$ cat src/rtl/bcd_counter_scan_nled.sv
// N-digit BCD up/down counter with load, wrap pulse and multiplexed
// common-anode scan drive (optional leading-zero blanking).
module bcd_counter_scan_nled #(
  parameter int unsigned NUM_DIGITS = 4,
  parameter int unsigned SEL_W      = 2,
  parameter int unsigned TICK_DIV   = 50,
  parameter int unsigned SCAN_DIV   = 50,
  parameter int unsigned LZ_BLANK   = 0
) (
  input  logic                    clk_in,
  input  logic                    rst,
  input  logic                    en,
  input  logic                    up_dn,
  input  logic                    load,
  input  logic [4*NUM_DIGITS-1:0] load_val,
  input  logic [SEL_W-1:0]        sel_an,
  output logic [3:0]              num,
  output logic [NUM_DIGITS-1:0]   an_scan,
  output logic [4*NUM_DIGITS-1:0] bcd_all,
  output logic                    wrap
);

  localparam int unsigned DW     = 4 * NUM_DIGITS;
  localparam int unsigned TICK_W = $clog2(TICK_DIV + 1);
  localparam int unsigned SCAN_W = $clog2(SCAN_DIV + 1);

  logic [DW-1:0]     r_bcd;
  logic [TICK_W-1:0] r_tick_cnt;
  logic [SCAN_W-1:0] r_scan_cnt;
  logic [SEL_W-1:0]  r_idx;
  logic              r_wrap;

  logic              w_tick;
  logic              w_scan_end;
  logic [DW-1:0]     w_bcd_nxt;
  logic              w_wrap_nxt;
  logic              w_cy;
  logic [3:0]        w_dig;
  logic [3:0]        w_nib;
  logic              w_upper_zero;

  assign w_tick     = en && (r_tick_cnt == TICK_W'(TICK_DIV));
  assign w_scan_end = (r_scan_cnt == SCAN_W'(SCAN_DIV));

  // Next counter value: load sanitises nibbles, tick ripples carry/borrow
  // through active digits; inactive digits are always cleared.
  always_comb begin
    w_bcd_nxt  = '0;
    w_wrap_nxt = 1'b0;
    w_cy       = 1'b1;
    w_dig      = 4'd0;
    w_nib      = 4'd0;
    for (int k = 0; k < NUM_DIGITS; k++) begin
      w_dig = r_bcd[4*k +: 4];
      w_nib = load_val[4*k +: 4];
      if (SEL_W'(k) <= sel_an) begin
        if (load) begin
          w_bcd_nxt[4*k +: 4] = (w_nib <= 4'd9) ? w_nib : 4'd0;
        end else if (w_tick && w_cy) begin
          if (up_dn) begin
            if (w_dig == 4'd9) begin
              w_bcd_nxt[4*k +: 4] = 4'd0;
            end else begin
              w_bcd_nxt[4*k +: 4] = w_dig + 4'd1;
              w_cy                = 1'b0;
            end
          end else begin
            if (w_dig == 4'd0) begin
              w_bcd_nxt[4*k +: 4] = 4'd9;
            end else begin
              w_bcd_nxt[4*k +: 4] = w_dig - 4'd1;
              w_cy                = 1'b0;
            end
          end
        end else begin
          w_bcd_nxt[4*k +: 4] = w_dig;
        end
      end
    end
    w_wrap_nxt = !load && w_tick && w_cy;
  end

  // Counter value, wrap pulse and tick prescaler.
  always_ff @(posedge clk_in) begin
    if (!rst) begin
      r_bcd      <= '0;
      r_wrap     <= 1'b0;
      r_tick_cnt <= TICK_W'(1);
    end else begin
      r_bcd  <= w_bcd_nxt;
      r_wrap <= w_wrap_nxt;
      if (load) begin
        r_tick_cnt <= TICK_W'(1);
      end else if (en) begin
        r_tick_cnt <= w_tick ? TICK_W'(1) : r_tick_cnt + TICK_W'(1);
      end
    end
  end

  // Free-running scan timer and digit index; index snaps to 0 if out of range.
  always_ff @(posedge clk_in) begin
    if (!rst) begin
      r_scan_cnt <= SCAN_W'(1);
      r_idx      <= '0;
    end else begin
      r_scan_cnt <= w_scan_end ? SCAN_W'(1) : r_scan_cnt + SCAN_W'(1);
      if (r_idx > sel_an) begin
        r_idx <= '0;
      end else if (w_scan_end) begin
        r_idx <= (r_idx >= sel_an) ? '0 : r_idx + SEL_W'(1);
      end
    end
  end

  // Scan outputs decoded from registered state.
  always_comb begin
    num          = r_bcd[{r_idx, 2'b00} +: 4];
    w_upper_zero = 1'b1;
    an_scan      = '1;
    for (int k = 0; k < NUM_DIGITS; k++) begin
      if ((SEL_W'(k) >= r_idx) && (SEL_W'(k) <= sel_an) && (r_bcd[4*k +: 4] != 4'd0)) begin
        w_upper_zero = 1'b0;
      end
      if (SEL_W'(k) == r_idx) begin
        an_scan[k] = 1'b0;
      end
    end
    if ((LZ_BLANK != 0) && (r_idx != '0) && w_upper_zero) begin
      an_scan = '1;
    end
  end

  assign bcd_all = r_bcd;
  assign wrap    = r_wrap;

endmodule

$ cat config.mk
export PLATFORM = ihp-sg13g2
export DESIGN_NAME = bcd_counter_scan_nled
export DESIGN_NICKNAME = d
export VERILOG_FILES = /design/src/rtl/bcd_counter_scan_nled.sv
export SDC_FILE = /design/constraint.sdc
export NUM_CORES = 1
export LEC_CHECK = 0
export ABC_AREA = 0
export BUFFER_PORTS_ARGS = -buffer_cell sg13g2_buf_2
export CAP_MARGIN = 20
export CORE_ASPECT_RATIO = 1.2
export CORE_MARGIN = 24
export CORE_UTILIZATION = 30
export CTS_CLUSTER_SIZE = 4
export DETAILED_ROUTE_END_ITERATION = 10
export GPL_TIMING_DRIVEN = 0
export PLACE_DENSITY_LB_ADDON = 0.3
export SLEW_MARGIN = 20
export SYNTH_ARGS = -nofsm -noshare
export SYNTH_HDL_FRONTEND = slang
export SYNTH_SLANG_ARGS = --single-unit
$ cat constraint.sdc
create_clock -name clk_in -period 2.5 [get_ports clk_in]
set_input_delay 0.25 -clock clk_in [delete_from_list [all_inputs] [get_ports clk_in]]
set_output_delay 0.25 -clock clk_in [all_outputs]
set_load 0.01 [all_outputs]
$ cat ihp-sg13g2_excerpts/config.mk
# Excerpt of ihp-sg13g2/config.mk
# A value set with ?= is a default, which the design's own settings replace.
export DONT_USE_CELLS += \
sg13g2_lgcp_1 \
sg13g2_sighold \
sg13g2_slgcp_1 \
sg13g2_dfrbp_2
export MIN_ROUTING_LAYER    ?= Metal2
export MAX_ROUTING_LAYER    ?= Metal5
$ cat ihp-sg13g2_excerpts/tech.lef
# Excerpt of ihp-sg13g2/lef/sg13g2_tech.lef
LAYER Metal1
  TYPE ROUTING ;
  DIRECTION HORIZONTAL ;
  PITCH 0.42 ;
  WIDTH 0.16 ;
END Metal1
LAYER Metal2
  TYPE ROUTING ;
  DIRECTION VERTICAL ;
  PITCH 0.48 ;
  WIDTH 0.20 ;
END Metal2
LAYER Metal3
  TYPE ROUTING ;
  DIRECTION HORIZONTAL ;
  PITCH 0.42 ;
  WIDTH 0.20 ;
END Metal3
LAYER Metal4
  TYPE ROUTING ;
  DIRECTION VERTICAL ;
  PITCH 0.48 ;
  WIDTH 0.20 ;
END Metal4
LAYER Metal5
  TYPE ROUTING ;
  DIRECTION HORIZONTAL ;
  PITCH 0.42 ;
  WIDTH 0.20 ;
END Metal5
# Excerpt of ihp-sg13g2/lef/sg13g2_stdcell.lef
SITE CoreSite
  CLASS CORE ;
  SIZE 0.48 BY 3.78 ;
END CoreSite
$ cat ihp-sg13g2_excerpts/setRC.tcl
# Excerpt of ihp-sg13g2/setRC.tcl
# kohm/um and pF/um, for estimates until the routed wires are extracted.
set_layer_rc -layer Metal2 -resistance 2.53519E-03 -capacitance 1.69121E-04
set_layer_rc -layer Metal3 -resistance 1.54329E-03 -capacitance 1.82832E-04
set_layer_rc -layer Metal4 -resistance 6.31424E-04 -capacitance 1.66454E-04
set_layer_rc -layer Metal5 -resistance 6.84051E-04 -capacitance 8.57431E-05
set_wire_rc -signal -resistance 2.07259E-03 -capacitance 1.73072E-04
set_wire_rc -clock -resistance 2.48603E-03 -capacitance 1.44812E-04
$ cat ihp-sg13g2_excerpts/cells.lib
/* Excerpt of the cell library that the flow read, with its values unchanged. It holds, for a
   selection of cell families, the type with the most total area after synthesis of run 1. Some
   cells of the worst setup path after synthesis of run 1 are included. Delay tables are given for
   some arcs of that path, cut to the rows and columns near its slews and loads. Where several
   tables fit an arc's edges, the slowest sets its delay; tables that set no delay on this path are
   left out. Everything else is left out. */
/* ihp-sg13g2/lib/sg13g2_stdcell_typ_1p20V_25C.lib */
library (sg13g2_stdcell_typ_1p20V_25C) {
  delay_model : table_lookup;
  capacitive_load_unit (1,pf);
  leakage_power_unit : "1pW";
  time_unit : "1ns";
  voltage_unit : "1V";
  nom_temperature : 25;
  nom_voltage : 1.2;
  operating_conditions (sg13g2_stdcell_typ_1p20V_25C) {
    process : 1;
    temperature : 25;
    voltage : 1.2;
  }
  lu_table_template (TIMING_DELAY_7x7ds1) {
    variable_1 : input_net_transition;
    variable_2 : total_output_net_capacitance;
  }
  cell (sg13g2_a21oi_1) {
    area : 9.072;
    cell_leakage_power : 114.477;
    pin (Y) {
      direction : "output";
      function : "!((A1*A2)+B1)";
      max_capacitance : 0.3;
      timing () {
        related_pin : "A2";
        timing_sense : negative_unate;
        timing_type : combinational;
        cell_rise (TIMING_DELAY_7x7ds1) {
          index_1 ("0.0186, 0.0966");
          index_2 ("0.001, 0.0234");
          values ( \
            "0.0549455, 0.186451", \
            "0.0831245, 0.219637" \
          );
        }
      }
    }
    pin (A1) {
      direction : "input";
      capacitance : 0.00301392;
    }
    pin (A2) {
      direction : "input";
      capacitance : 0.00304949;
    }
    pin (B1) {
      direction : "input";
      capacitance : 0.00287829;
    }
  }
  cell (sg13g2_buf_4) {
    area : 14.5152;
    pin (X) {
      direction : "output";
      function : "A";
      max_capacitance : 1.2;
      timing () {
        related_pin : "A";
        timing_sense : positive_unate;
        timing_type : combinational;
        cell_fall (TIMING_DELAY_7x7ds1) {
          index_1 ("0.0186, 0.0966");
          index_2 ("0.001, 0.0936");
          values ( \
            "0.0624446, 0.126646", \
            "0.0998451, 0.165055" \
          );
        }
      }
    }
    pin (A) {
      direction : "input";
      capacitance : 0.00370215;
    }
  }
  cell (sg13g2_dfrbpq_1) {
    area : 48.9888;
    cell_leakage_power : 510.516;
    pin (Q) {
      direction : "output";
      function : "IQ";
      max_capacitance : 0.3;
    }
    pin (CLK) {
      direction : "input";
      capacitance : 0.00276968;
    }
    pin (D) {
      direction : "input";
      capacitance : 0.00141962;
    }
    pin (RESET_B) {
      direction : "input";
      capacitance : 0.00508666;
    }
    ff (IQ,IQN) {
      clear : "RESET_B'";
      clocked_on : "CLK";
      next_state : "D";
    }
  }
  cell (sg13g2_mux2_1) {
    area : 18.144;
    pin (X) {
      direction : "output";
      function : "(!S*A0)+(S*A1)";
      max_capacitance : 0.3;
      timing () {
        related_pin : "S";
        timing_sense : positive_unate;
        timing_type : combinational;
        when : "(!A0 * A1)";
        cell_fall (TIMING_DELAY_7x7ds1) {
          index_1 ("0.0966, 0.174");
          index_2 ("0.001, 0.0234");
          values ( \
            "0.13872, 0.20482", \
            "0.160688, 0.228133" \
          );
        }
      }
    }
    pin (A0) {
      direction : "input";
      capacitance : 0.00278055;
    }
    pin (A1) {
      direction : "input";
      capacitance : 0.00288461;
    }
    pin (S) {
      direction : "input";
      capacitance : 0.00505031;
    }
  }
  cell (sg13g2_nand3_1) {
    area : 9.072;
    cell_leakage_power : 87.1848;
    pin (Y) {
      direction : "output";
      function : "!(A*B*C)";
      max_capacitance : 0.3;
      timing () {
        related_pin : "A";
        timing_sense : negative_unate;
        timing_type : combinational;
        cell_fall (TIMING_DELAY_7x7ds1) {
          index_1 ("0.0966, 0.174, 0.3294");
          index_2 ("0.001, 0.0234");
          values ( \
            "0.0694206, 0.217081", \
            "0.0856332, 0.252329", \
            "0.108146, 0.311207" \
          );
        }
      }
    }
    pin (A) {
      direction : "input";
      capacitance : 0.00287977;
    }
    pin (B) {
      direction : "input";
      capacitance : 0.00300949;
    }
    pin (C) {
      direction : "input";
      capacitance : 0.00297917;
    }
  }
  cell (sg13g2_nand4_1) {
    area : 10.8864;
    pin (Y) {
      direction : "output";
      function : "!(A*B*C*D)";
      max_capacitance : 0.3;
      timing () {
        related_pin : "B";
        timing_sense : negative_unate;
        timing_type : combinational;
        cell_fall (TIMING_DELAY_7x7ds1) {
          index_1 ("0.0186, 0.0966");
          index_2 ("0.001, 0.0234, 0.039");
          values ( \
            "0.0712232, 0.249198, 0.371532", \
            "0.0971045, 0.281225, 0.404159" \
          );
        }
      }
    }
    pin (A) {
      direction : "input";
      capacitance : 0.00287103;
    }
    pin (B) {
      direction : "input";
      capacitance : 0.00301034;
    }
    pin (C) {
      direction : "input";
      capacitance : 0.00302907;
    }
    pin (D) {
      direction : "input";
      capacitance : 0.00299934;
    }
  }
  cell (sg13g2_nor2_1) {
    area : 7.2576;
    cell_leakage_power : 82.9235;
    pin (Y) {
      direction : "output";
      function : "!(A+B)";
      max_capacitance : 0.3;
    }
    pin (A) {
      direction : "input";
      capacitance : 0.00304068;
    }
    pin (B) {
      direction : "input";
      capacitance : 0.00291906;
    }
  }
  cell (sg13g2_nor3_2) {
    area : 16.3296;
    pin (Y) {
      direction : "output";
      function : "!(A+B+C)";
      max_capacitance : 0.6;
      timing () {
        related_pin : "A";
        timing_sense : negative_unate;
        timing_type : combinational;
        cell_rise (TIMING_DELAY_7x7ds1) {
          index_1 ("0.0186, 0.0966, 0.174");
          index_2 ("0.001, 0.0468");
          values ( \
            "0.0698204, 0.274513", \
            "0.0948904, 0.301871", \
            "0.109775, 0.323608" \
          );
        }
      }
    }
    pin (A) {
      direction : "input";
      capacitance : 0.00575969;
    }
    pin (B) {
      direction : "input";
      capacitance : 0.0057518;
    }
    pin (C) {
      direction : "input";
      capacitance : 0.00557185;
    }
  }
  cell (sg13g2_o21ai_1) {
    area : 9.072;
    cell_leakage_power : 126.64;
    pin (Y) {
      direction : "output";
      function : "!((A1+A2)*B1)";
      max_capacitance : 0.3;
    }
    pin (A1) {
      direction : "input";
      capacitance : 0.00337155;
    }
    pin (A2) {
      direction : "input";
      capacitance : 0.0033406;
    }
    pin (B1) {
      direction : "input";
      capacitance : 0.00320963;
    }
  }
  cell (sg13g2_or4_1) {
    area : 14.5152;
    pin (X) {
      direction : "output";
      function : "(A+B+C+D)";
      max_capacitance : 0.3;
      timing () {
        related_pin : "D";
        timing_sense : positive_unate;
        timing_type : combinational;
        cell_fall (TIMING_DELAY_7x7ds1) {
          index_1 ("0.0186, 0.0966, 0.174");
          index_2 ("0.001, 0.0234, 0.039");
          values ( \
            "0.140717, 0.227439, 0.269335", \
            "0.166576, 0.253652, 0.295168", \
            "0.190548, 0.278023, 0.319844" \
          );
        }
      }
    }
    pin (A) {
      direction : "input";
      capacitance : 0.00258785;
    }
    pin (B) {
      direction : "input";
      capacitance : 0.00249715;
    }
    pin (C) {
      direction : "input";
      capacitance : 0.00246439;
    }
    pin (D) {
      direction : "input";
      capacitance : 0.00238229;
    }
  }
}
Cells and area after synthesis of run 1, for the excerpt's cell types
instances and area
  cell              count  area (µm²)
  dfrbpq_1          31     1518.7
  o21ai_1           26     235.9
  a21oi_1           25     226.8
  nand3_1           21     190.5
  nor2_1            26     188.7
  nand4_1           6      65.3
  or4_1             3      43.5
  mux2_1            2      36.3
  nor3_2            1      16.3
  buf_4             1      14.5
  other types (20)  161    1654.5
  total             303    4191.1

Worst setup path after synthesis of run 1, arc by arc
No wires, ideal clock.

start of the path
  kind = input to register
  input arrival = 0.2500 ns

arc by arc
  cell     pins   edge in and out  input transition (ns)  load capacitance (pF)  cell delay (ns)
  nand4_1  B->Y   rise->fall       0.0000                 0.0050                 0.0967
  or4_1    D->X   fall->fall       0.0963                 0.0036                 0.1764
  buf_4    A->X   fall->fall       0.0439                 0.0228                 0.0898
  nor3_2   A->Y   fall->rise       0.0330                 0.0282                 0.1962
  nand3_1  A->Y   rise->fall       0.2133                 0.0131                 0.1860
  mux2_1   S->X   fall->fall       0.1570                 0.0030                 0.1619
  a21oi_1  A2->Y  fall->rise       0.0360                 0.0014                 0.0636

at the end point
  arrival = 1.2206 ns
  required time = 2.3738 ns
  setup slack = 1.1531 ns

==> results of run 1 <==
flip-flops by register name, indices dropped and copies added, names as in the netlist:
name,count
bcd_all,16
r_idx,2
r_scan_cnt,6
r_tick_cnt,6
wrap,1
layout make-up:
type / count / area, sq um / area share
Multi-Input combinational cell: 240 / 2451 / 0.4794
Sequential cell: 31 / 1519 / 0.2970
Timing Repair Buffer: 67 / 567.9 / 0.1111
Tie cell: 31 / 225.0 / 0.04400
Buffer: 19 / 148.8 / 0.02910
Clock buffer: 9 / 130.6 / 0.02555
Inverter: 12 / 65.32 / 0.01278
Clock inverter: 1 / 5.443 / 0.001065
cells in the mapped netlist, drive strengths merged, types with 7 or more instances:
cell type	number	area, sq um
dfrbpq	31	1519
nor2	26	188.7
o21ai	26	235.9
a21oi	25	226.8
nand3	21	190.5
nor3	21	197.8
buf	19	148.8
nand2	19	137.9
nor2b	17	154.2
inv	12	65.32
or2	12	108.9
xnor2	11	159.7
and2	9	81.65
a221oi	8	116.1
nand2b	7	63.50
routing by layer:
layer / part of all wire / up-vias / track usage / routed length [um]
Metal3: 0.43 / 78 / 0.08020 / 4433
Metal1: - / 1272 / - / -
Metal4: 0.047 / 0 / 0 / 479
Metal2: 0.52 / 1061 / 0.1340 / 5293
Metal5: 0 / - / 0 / 0
where the power goes:
part           internal [mW]  switching (mW)
sequential             0.687         0.00973
combinational         0.0557          0.0797
clock                  0.133           0.123
total                  0.875           0.212
cells by family (layout without fill, tap and decap cells):
family                 after synthesis  after routing  synth area share
AO/OA/AOI/OAI                       70             70            0.1692
XOR/XNOR                            17             17           0.05888
buffers and inverters               31            108           0.05108
flip-flops                          31             31            0.3624
multiplexers                         6              6           0.04502
other                                1             31          0.001732
AND/OR/NAND/NOR                    147            147            0.3117
path summary, 6_finish.rpt:
kind | start | end | slack (ns)
max | bcd_all[4]$_SDFFE_PN0P_ | bcd_all[15]$_SDFFE_PN0P_ | 0.85
min | en | r_tick_cnt[0]$_SDFFE_PP1P_ | 0.20
max reg2reg | bcd_all[4]$_SDFFE_PN0P_ | bcd_all[15]$_SDFFE_PN0P_ | 0.85
min reg2reg | r_scan_cnt[0]$_SDFF_PP1_ | r_scan_cnt[0]$_SDFF_PP1_ | 0.31
through the flow:
step                      utilization  power [mW]  hold WS, ns  cells
after floorplan                     -      0.7838       0.2715    333
after global placement         0.3592      0.8290       0.2838    378
after detailed placement       0.3711      0.8387       0.3009    400
after CTS                      0.3812       1.104       0.1853    410
after global routing           0.3812       1.144       0.1872    410
final                          0.3812       1.088       0.2011    410
worst register-to-register path, delay by kind of cell, from the launching register on:
kind                   cells  stage delay [ns]
muxes                      1             0.18
DFF                        1             0.20
AOI/OAI and AO/OA          3             0.40
and+or+nand+nor            2             0.35
buffers and inverters      3             0.37
==> results.json, run 1 <==
{
  "run_status": "completed",
  "max-clock-path-buffers": 2,
  "final_setup_tns_ns": 0,
  "finClkSkew_ns": 0.008002,
  "cts.sinks": 31,
  "leakagePower_nw": 531.2,
  "synthesis.area_per_instance_sq_um": 13.83,
  "first_global_vias": 2400,
  "sequential_element_share_of_the_synthesized_area": 0.3624,
  "crit_path_start_kind": "flop",
  "maximum_resistive_drop_on_vdd_v": 0.003006,
  "drt-vias-per-instance": 5.880,
  "num_tap_cells": 0,
  "critical_path_cell_by_cell": "buf_2 -> buf_1 -> and2_1 -> buf_1 -> a21oi_1 -> o21ai_1 -> nand3_1 -> mux2_1 -> a21oi_1",
  "placed_area_sq_mm": 0.004977,
  "mappedNetlistArea_sq_mm": 0.004191,
  "place_ws_ns": 0.8051,
  "insertedDiodeCount": 0,
  "slew-limit-headroom": 0.7739,
  "timing.hold.worst_path_depth": 2,
  "setup_viol": 0,
  "critical_path.top_delay_family": "compound AO/OA/AOI/OAI gates",
  "final_min_period_over_clock_period": 0.6584,
  "number_of_gates_resized_after_cts": 0,
  "grt_setup_unrepaired": "false",
  "io_buffer_count": 45,
  "coreArea_sq_mm": 0.01341,
  "remaining_drc_errors": 0,
  "first_pass_iters": 4,
  "grt_first_pass_wirelength_um": 15980,
  "max_freq_mhz": 607.5,
  "final_max_slew_viol_count": 0,
  "area_growth_syn_to_layout_pct": 21.99,
  "p_per_area_mw_per_mm2": 212.8,
  "top_level_ports": 48,
  "ctsHoldBuffers": 0,
  "initial_core_util": 0.3125,
  "detailedRoute.firstIterationViolations": 231,
  "ys_dominant_reg_cell": "dfrbpq_1",
  "reg2reg_path_depth": 9,
  "detailedPlacementHpwl_um": 8283,
  "worstSetupPathDepth": 9,
  "antenna_found_initial": 0,
  "route.detailed.wl_per_inst_um": 24.89,
  "yosysUniqueCellTypes": 30,
  "rows": 33,
  "grt_start_max_net_pins": 9,
  "final_period_minus_worst_setup_slack_ns": 1.646,
  "detail_route.wirelength_um": 10210,
  "nNetsFinal": 434,
  "worstPathArrival_ns": 1.74,
  "grt.total_usage": 0.05205,
  "netlist_instances": 303,
  "count_of_maximum_capacitance_violations": 0,
  "clk-insertion-delay-late_ns": 0.22,
  "tritoncts.num_buffers": 9,
  "least_margin_pin_slew_ns": 0.5670,
  "post_cts.repair.setup_buffers": 0,
  "final_common_cell": "buf_2",
  "worst-setup-path-type": "reg -> reg",
  "clock_pin_slew_of_the_registers_on_the_worst_case_setup_and_hold_paths_ns": 0.04,
  "hold_path.class": "in -> reg",
  "route.vias.total": 2411,
  "critPathCaptureType": "flop",
  "hold_violations": 0,
  "level_count_of_the_clock_h_tree": 3,
  "post-route-cell-area_sq_mm": 0.005113,
  "n_fill_cell": 894,
  "clock_tree.root_cell": "buf_4",
  "drive_gt1_frac": 0.1415,
  "ys.warnings.count": 1,
  "number_of_max_fanout_violations_in_the_final_report": 0,
  "cp_data_required_time_ns": 2.60,
  "die_y_um": 177.5,
  "most-common-layout-cells": "47 x buf_2, 38 x buf_1, 31 x dfrbpq_1, 31 x tiehi",
  "grt_remaining_overflow": 0,
  "setup_ws_ns": 0.8540,
  "critPathBufInv": 3,
  "synth-seq-cells": 31,
  "finalWeightedCongestion": 0.5010,
  "die-width_um": 155.9,
  "die_ar_sq_mm": 0.02767,
  "drtAntennaViolNets": 0,
  "worstPathMaxFanout": 8,
  "clock_tree_from_tritoncts": "done",
  "slowest_stage": "o21ai_1",
  "worst_path_largest_cell_delay_ns": 0.24
}
Note: power is estimated with default switching activity, not from simulation.
==> inputs of run 2 (changes only) <==
- ABC_AREA: 0 -> 1
- clock period: 2.5 -> 1.35 ns (I/O delays scaled with it)
==> results.json, run 2 <==
{
  "run_status": "completed",
  "rows": 33,
  "most-common-layout-cells": "61 x nand2_1, 48 x inv_1, 47 x nor2_1, 46 x buf_2, 35 x a21oi_1",
  "grt.total_usage": 0.05200,
  "first_global_vias": 2485,
  "maximum_resistive_drop_on_vdd_v": 0.005299,
  "critPathCaptureType": "flop",
  "placed_area_sq_mm": 0.004823,
  "library_cell_occupying_the_most_area_in_the_post_synthesis_netlist": "dfrbpq_1",
  "die-width_um": 155.6,
  "grt_util_metal3": 0.08361,
  "min_to": "bcd_all[2]$_SDFFE_PN0P_",
  "final_common_cell": "nand2_1",
  "number_of_max_fanout_violations_in_the_final_report": 0,
  "leakagePower_nw": 536.1,
  "final_period_minus_worst_setup_slack_ns": 1.226,
  "clock_tree_from_tritoncts": "done",
  "crit_path_start_kind": "flop",
  "route.vias.total": 2405,
  "hold_path_startpoint": "rst",
  "drive_gt1_frac": 0.1922,
  "final_min_period_over_clock_period": 0.9084,
  "clk-insertion-delay-late_ns": 0.22,
  "clock_tree.root_cell": "buf_4",
  "insertedDiodeCount": 0,
  "global_route.peak_usage_layer": "Metal2",
  "final_max_slew_viol_count": 0,
  "detailedRoute.firstIterationViolations": 91,
  "nNetsFinal": 461,
  "slew-limit-headroom": 0.9026,
  "globalRoutemetal4Util": 0,
  "least_margin_pin_slew_ns": 0.2443,
  "grt_setup_unrepaired": "false",
  "tritoncts.num_buffers": 9,
  "cp_data_required_time_ns": 1.46,
  "hold_violations": 0,
  "synthesis.area_per_instance_sq_um": 11.97,
  "top_level_ports": 48,
  "max-clock-path-buffers": 2,
  "finalWeightedCongestion": 0.5092,
  "crit-reg2reg-capture": "bcd_all[12]$_SDFFE_PN0P_",
  "die_ar_sq_mm": 0.02755,
  "yosysMostFrequentCell": "nand2_1",
  "fin_total_pwr_mw": 2.050,
  "coreArea_sq_mm": 0.01341,
  "p_per_area_mw_per_mm2": 412.9,
  "worst_r2r_src": "bcd_all[9]$_SDFFE_PN0P_",
  "grt_util_metal2": 0.1294,
  "grt_first_pass_wirelength_um": 15900,
  "yosysUniqueCellTypes": 28,
  "worstPathArrival_ns": 1.34,
  "level_count_of_the_clock_h_tree": 3,
  "ys_dominant_reg_cell": "dfrbpq_1",
  "synth_top_cell_area_share": 0.3646,
  "clock_pin_slew_of_the_registers_on_the_worst_case_setup_and_hold_paths_ns": 0.04,
  "route.detailed.wl_per_inst_um": 23.04,
  "reg2reg_path_depth": 10,
  "area_growth_syn_to_layout_pct": 19.16,
  "worst-setup-path-type": "reg -> reg",
  "cts.sinks": 31,
  "drt-vias-per-instance": 5.503,
  "n_fill_cell": 923,
  "antenna_found_initial": 0,
  "detailedPlacementHpwl_um": 8095,
  "worstPathMaxFanout": 6,
  "setup.reg_to_reg.worst_slack_ns": 0.12,
  "initial_core_util": 0.3106,
  "ys.warnings.count": 1,
  "synth.area.top_cells": "dfrbpq_1 36%, nand2_1 11%, nor2_1 8.2%",
  "mappedNetlistArea_sq_mm": 0.004166,
  "grt_remaining_overflow": 0,
  "count_of_maximum_capacitance_violations": 0,
  "finClkSkew_ns": 0.003936,
  "detail_route.wirelength_um": 10070,
  "synth_top_cells_by_count": "61 x nand2_1, 48 x inv_1, 47 x nor2_1, 35 x a21oi_1, 31 x dfrbpq_1",
  "sequential_element_share_of_the_synthesized_area": 0.3646,
  "drtAntennaViolNets": 0,
  "max_reg_flops": 16,
  "hold_path.class": "in -> reg",
  "setup_viol": 0,
  "final_setup_tns_ns": 0,
  "grt_start_max_net_pins": 9,
  "die_y_um": 177.1,
  "netlist_instances": 348,
  "post-route-cell-area_sq_mm": 0.004964,
  "timing.hold.worst_path_depth": 3,
  "first_pass_iters": 4,
  "io_buffer_count": 46,
  "remaining_drc_errors": 0,
  "num_tap_cells": 0,
  "synth-seq-cells": 31,
  "max_freq_mhz": 815.4
}
-- run 2: cell type report --
type,count,area (sq um),share of cell area
clock buffer,9,130.6,0.02632
multi-input combinational,260,2286,0.4605
timing repair buffer,49,439.1,0.08845
sequential,31,1522,0.3067
inverter,53,310.3,0.06250
buffer,3,45.36,0.009137
clock inverter,1,5.443,0.001096
tie,31,225.0,0.04532
-- run 2: worst max path at each step --
stage	from	end	slack, ns	cells after the start
after floorplan	bcd_all[0]$_SDFFE_PN0P_	bcd_all[10]$_SDFFE_PN0P_	0.28	10
after global placement	bcd_all[0]$_SDFFE_PN0P_	bcd_all[13]$_SDFFE_PN0P_	0.12	10
after detailed placement	up_dn	bcd_all[12]$_SDFFE_PN0P_	0.004	13
after CTS	bcd_all[3]$_SDFFE_PN0P_	bcd_all[13]$_SDFFE_PN0P_	0.11	10
after global routing	bcd_all[0]$_SDFFE_PN0P_	bcd_all[9]$_SDFFE_PN0P_	0.005	10
final	bcd_all[9]$_SDFFE_PN0P_	bcd_all[12]$_SDFFE_PN0P_	0.12	10
-- run 2: cells by family after synthesis --
family | share of synthesized area
buffers and inverters | 0.08494
xor gates and xnor gates | 0.02091
AOI/OAI and AO/OA | 0.1698
DFF | 0.3646
and+or+nand+nor | 0.3580
other | 0.001742
-- run 2: what timing repair did --
action                                  CTS  global route
endpoints found under the setup margin    0             3
resized for setup                         0             3
setup buffers                             0             0
hold buffers                              0             0
-- run 2: where the power goes --
part | internal [mW] | switching [mW]
combinational | 0.107 | 0.161
sequential | 1.28 | 0.0296
clock | 0.246 | 0.231
-- run 2: metrics by stage --
stage	std cells	setup WS (ns)	hold slack [ns]	util
final	437	0.1236	0.1041	0.3701
after detailed placement	427	0.004335	0.2873	0.3596
after global routing	437	0.005234	0.07560	0.3701
after floorplan	378	0.2755	0.2221	-
after global placement	424	0.1172	0.2873	0.3580
after CTS	437	0.1052	0.08342	0.3697
-- run 2: worst max-delay path, cell delays in order, from the launching register on --
cell and delay [ns]:
dfrbpq_1 0.25, nor2_2 0.13, nand2_2 0.07, o21ai_1 0.15
nand2_1 0.11, a21oi_2 0.08, nand2_2 0.12, nand2_2 0.07
nand2_1 0.06, nand2_1 0.04, nor2b_1 0.04
-- run 2: routing by layer --
layer / vias up / routed length, um
Metal1: 1307 / -
Metal2: 1048 / 5226
Metal3: 50 / 4463
Metal4: 0 / 378
Metal5: - / 0
==> inputs of run 3 (changes only) <==
- clock period: 1.35 -> 1.3 ns (I/O delays scaled with it)
==> results.json, run 3 (synthesis results as in run 2) <==
{
  "run_status": "completed",
  "drive_gt1_frac": 0.2036,
  "antenna_found_initial": 0,
  "clock_tree_from_tritoncts": "done",
  "final_common_cell": "nand2_1",
  "maximum_resistive_drop_on_vdd_v": 0.005593,
  "count_of_maximum_capacitance_violations": 0,
  "grt_setup_unrepaired": "false",
  "coreArea_sq_mm": 0.01341,
  "io_buffer_count": 46,
  "final_period_minus_worst_setup_slack_ns": 1.192,
  "leakagePower_nw": 533.5,
  "finalWeightedCongestion": 0.5092,
  "area_growth_syn_to_layout_pct": 20.34,
  "finish.utilization": 0.3738,
  "critPathCaptureType": "flop",
  "global_route.peak_usage_layer": "Metal2",
  "grt.total_usage": 0.05200,
  "post-route-cell-area_sq_mm": 0.005013,
  "tritoncts.num_buffers": 9,
  "worstPathMaxFanout": 8,
  "max-clock-path-buffers": 2,
  "least_margin_pin_slew_ns": 0.2666,
  "setup_viol": 0,
  "cts.sinks": 31,
  "hold_path_startpoint": "rst",
  "reg2reg_path_depth": 11,
  "setup.reg_to_reg.worst_slack_ns": 0.11,
  "place_ws_ns": -0.04067,
  "crit_path_start_kind": "flop",
  "rows": 33,
  "finClkSkew_ns": 0.004113,
  "clock_pin_slew_of_the_registers_on_the_worst_case_setup_and_hold_paths_ns": 0.04,
  "die_ar_sq_mm": 0.02755,
  "insertedDiodeCount": 0,
  "critPathLaunch": "bcd_all[4]$_SDFFE_PN0P_",
  "drtAntennaViolNets": 0,
  "first_global_vias": 2485,
  "final_max_slew_viol_count": 0,
  "timing.hold.worst_path_depth": 3,
  "route.vias.total": 2443,
  "crit-reg2reg-capture": "bcd_all[10]$_SDFFE_PN0P_",
  "clk-insertion-delay-late_ns": 0.22,
  "setup_ws_ns": 0.1083,
  "most-common-layout-cells": "61 x nand2_1, 49 x inv_1, 46 x nor2_1, 46 x buf_2, 35 x a21oi_1",
  "p_per_area_mw_per_mm2": 426.1,
  "nNetsFinal": 466,
  "final_min_period_over_clock_period": 0.9167,
  "worst-setup-path-type": "reg -> reg",
  "grt_remaining_overflow": 0,
  "slowest_stage": "dfrbpq_2",
  "n_fill_cell": 922,
  "hold_path.class": "in -> reg",
  "min_to": "bcd_all[2]$_SDFFE_PN0P_",
  "detailedRoute.firstIterationViolations": 104,
  "route.detailed.wl_per_inst_um": 22.84,
  "die_y_um": 177.1,
  "top_level_ports": 48,
  "slew-limit-headroom": 0.8937,
  "num_tap_cells": 0,
  "globalRoutemetal4Util": 0,
  "grt_util_metal3": 0.08361,
  "detail_route.wirelength_um": 10100,
  "level_count_of_the_clock_h_tree": 3,
  "grt_util_metal2": 0.1294,
  "die-width_um": 155.6,
  "clock_tree.root_cell": "buf_4",
  "drt-vias-per-instance": 5.527,
  "critPathBufInv": 1,
  "placed_area_sq_mm": 0.004823,
  "worst_path_largest_cell_delay_ns": 0.22,
  "ctsHoldBuffers": 0,
  "critical_path_cell_by_cell": "nor2_2 -> nand3_1 -> nand2_1 -> nand2_1 -> nand2_1 -> nand2_2 -> nand2_2 -> nand2_2 -> inv_1 -> nor2_1 -> nor3_2",
  "cp_data_required_time_ns": 1.39,
  "max_reg_flops": 16,
  "critical_path.top_delay_family": "simple AND/OR/NAND/NOR gates",
  "number_of_max_fanout_violations_in_the_final_report": 0,
  "detailedPlacementHpwl_um": 8095,
  "first_pass_iters": 4,
  "grt_start_max_net_pins": 9,
  "worst_r2r_src": "bcd_all[4]$_SDFFE_PN0P_",
  "grt_first_pass_wirelength_um": 15900,
  "remaining_drc_errors": 0,
  "hold_violations": 0,
  "initial_core_util": 0.3106,
  "worstPathArrival_ns": 1.28,
  "max_freq_mhz": 839.1
}
-- run 3: cell types whose count changed in the layout (fill, tap and decap cells not counted), sizes merged --
cell  change
buf       +5
-- run 3: cell type report --
class	instances	area, sq um	share of cell area
multi-input cells	260	2290	0.4567
flip-flops and latches	31	1533	0.3058
repair buffers	54	475.4	0.09482
inverters	53	308.4	0.06153
tie cells	31	225.0	0.04488
clock buffers	9	130.6	0.02606
plain buffers	3	45.36	0.009048
clock inverters	1	5.443	0.001086
-- run 3: layer usage --
metal,part of all wire,wire (um)
Metal2,0.54,5410
Metal3,0.44,4429
Metal4,0.025,256
Metal5,0,0
-- run 3: worst max path at each step --
stage | cells past startpoint | slack [ns] | end
after detailed placement | 13 | -0.04 | bcd_all[12]$_SDFFE_PN0P_
after CTS | 10 | 0.06 | bcd_all[13]$_SDFFE_PN0P_
after floorplan | 10 | 0.23 | bcd_all[10]$_SDFFE_PN0P_
after global placement | 10 | 0.07 | bcd_all[13]$_SDFFE_PN0P_
after global routing | 11 | 0.001 | bcd_all[8]$_SDFFE_PN0P_
final | 11 | 0.11 | bcd_all[10]$_SDFFE_PN0P_
-- run 3: power breakdown --
| group | switching, mW | internal [mW] |
|---|---|---|
| sequential | 0.0309 | 1.33 |
| combinational | 0.168 | 0.111 |
| clock | 0.242 | 0.255 |
-- run 3: worst reg2reg max path, stage by stage, from the launching register on --
cell and delay (ns):
dfrbpq_2 0.22, nor2_2 0.10, nand3_1 0.11, nand2_1 0.10, nand2_1 0.08, nand2_1 0.05
nand2_2 0.06, nand2_2 0.04, nand2_2 0.11, inv_1 0.05, nor2_1 0.04, nor3_2 0.09
-- run 3: metrics by stage --
| step | setup TNS [ns] | hold slack [ns] | instances | total power [mW] |
|---|---|---|---|---|
| after CTS | 0 | 0.07842 | 437 | 2.153 |
| after floorplan | 0 | 0.2171 | 378 | 1.540 |
| after global routing | 0 | 0.06972 | 442 | 2.244 |
| after global placement | 0 | 0.2873 | 424 | 1.639 |
| after detailed placement | -0.08630 | 0.2873 | 427 | 1.645 |
| final | 0 | 0.09426 | 442 | 2.136 |
-- run 3: repair_timing --
| action | 4_1_cts | 5_1_grt |
|---|---|---|
| setup endpoints to repair | 0 | 10 |
| setup buffers | 0 | 5 |
| gates resized for setup | 0 | 9 |
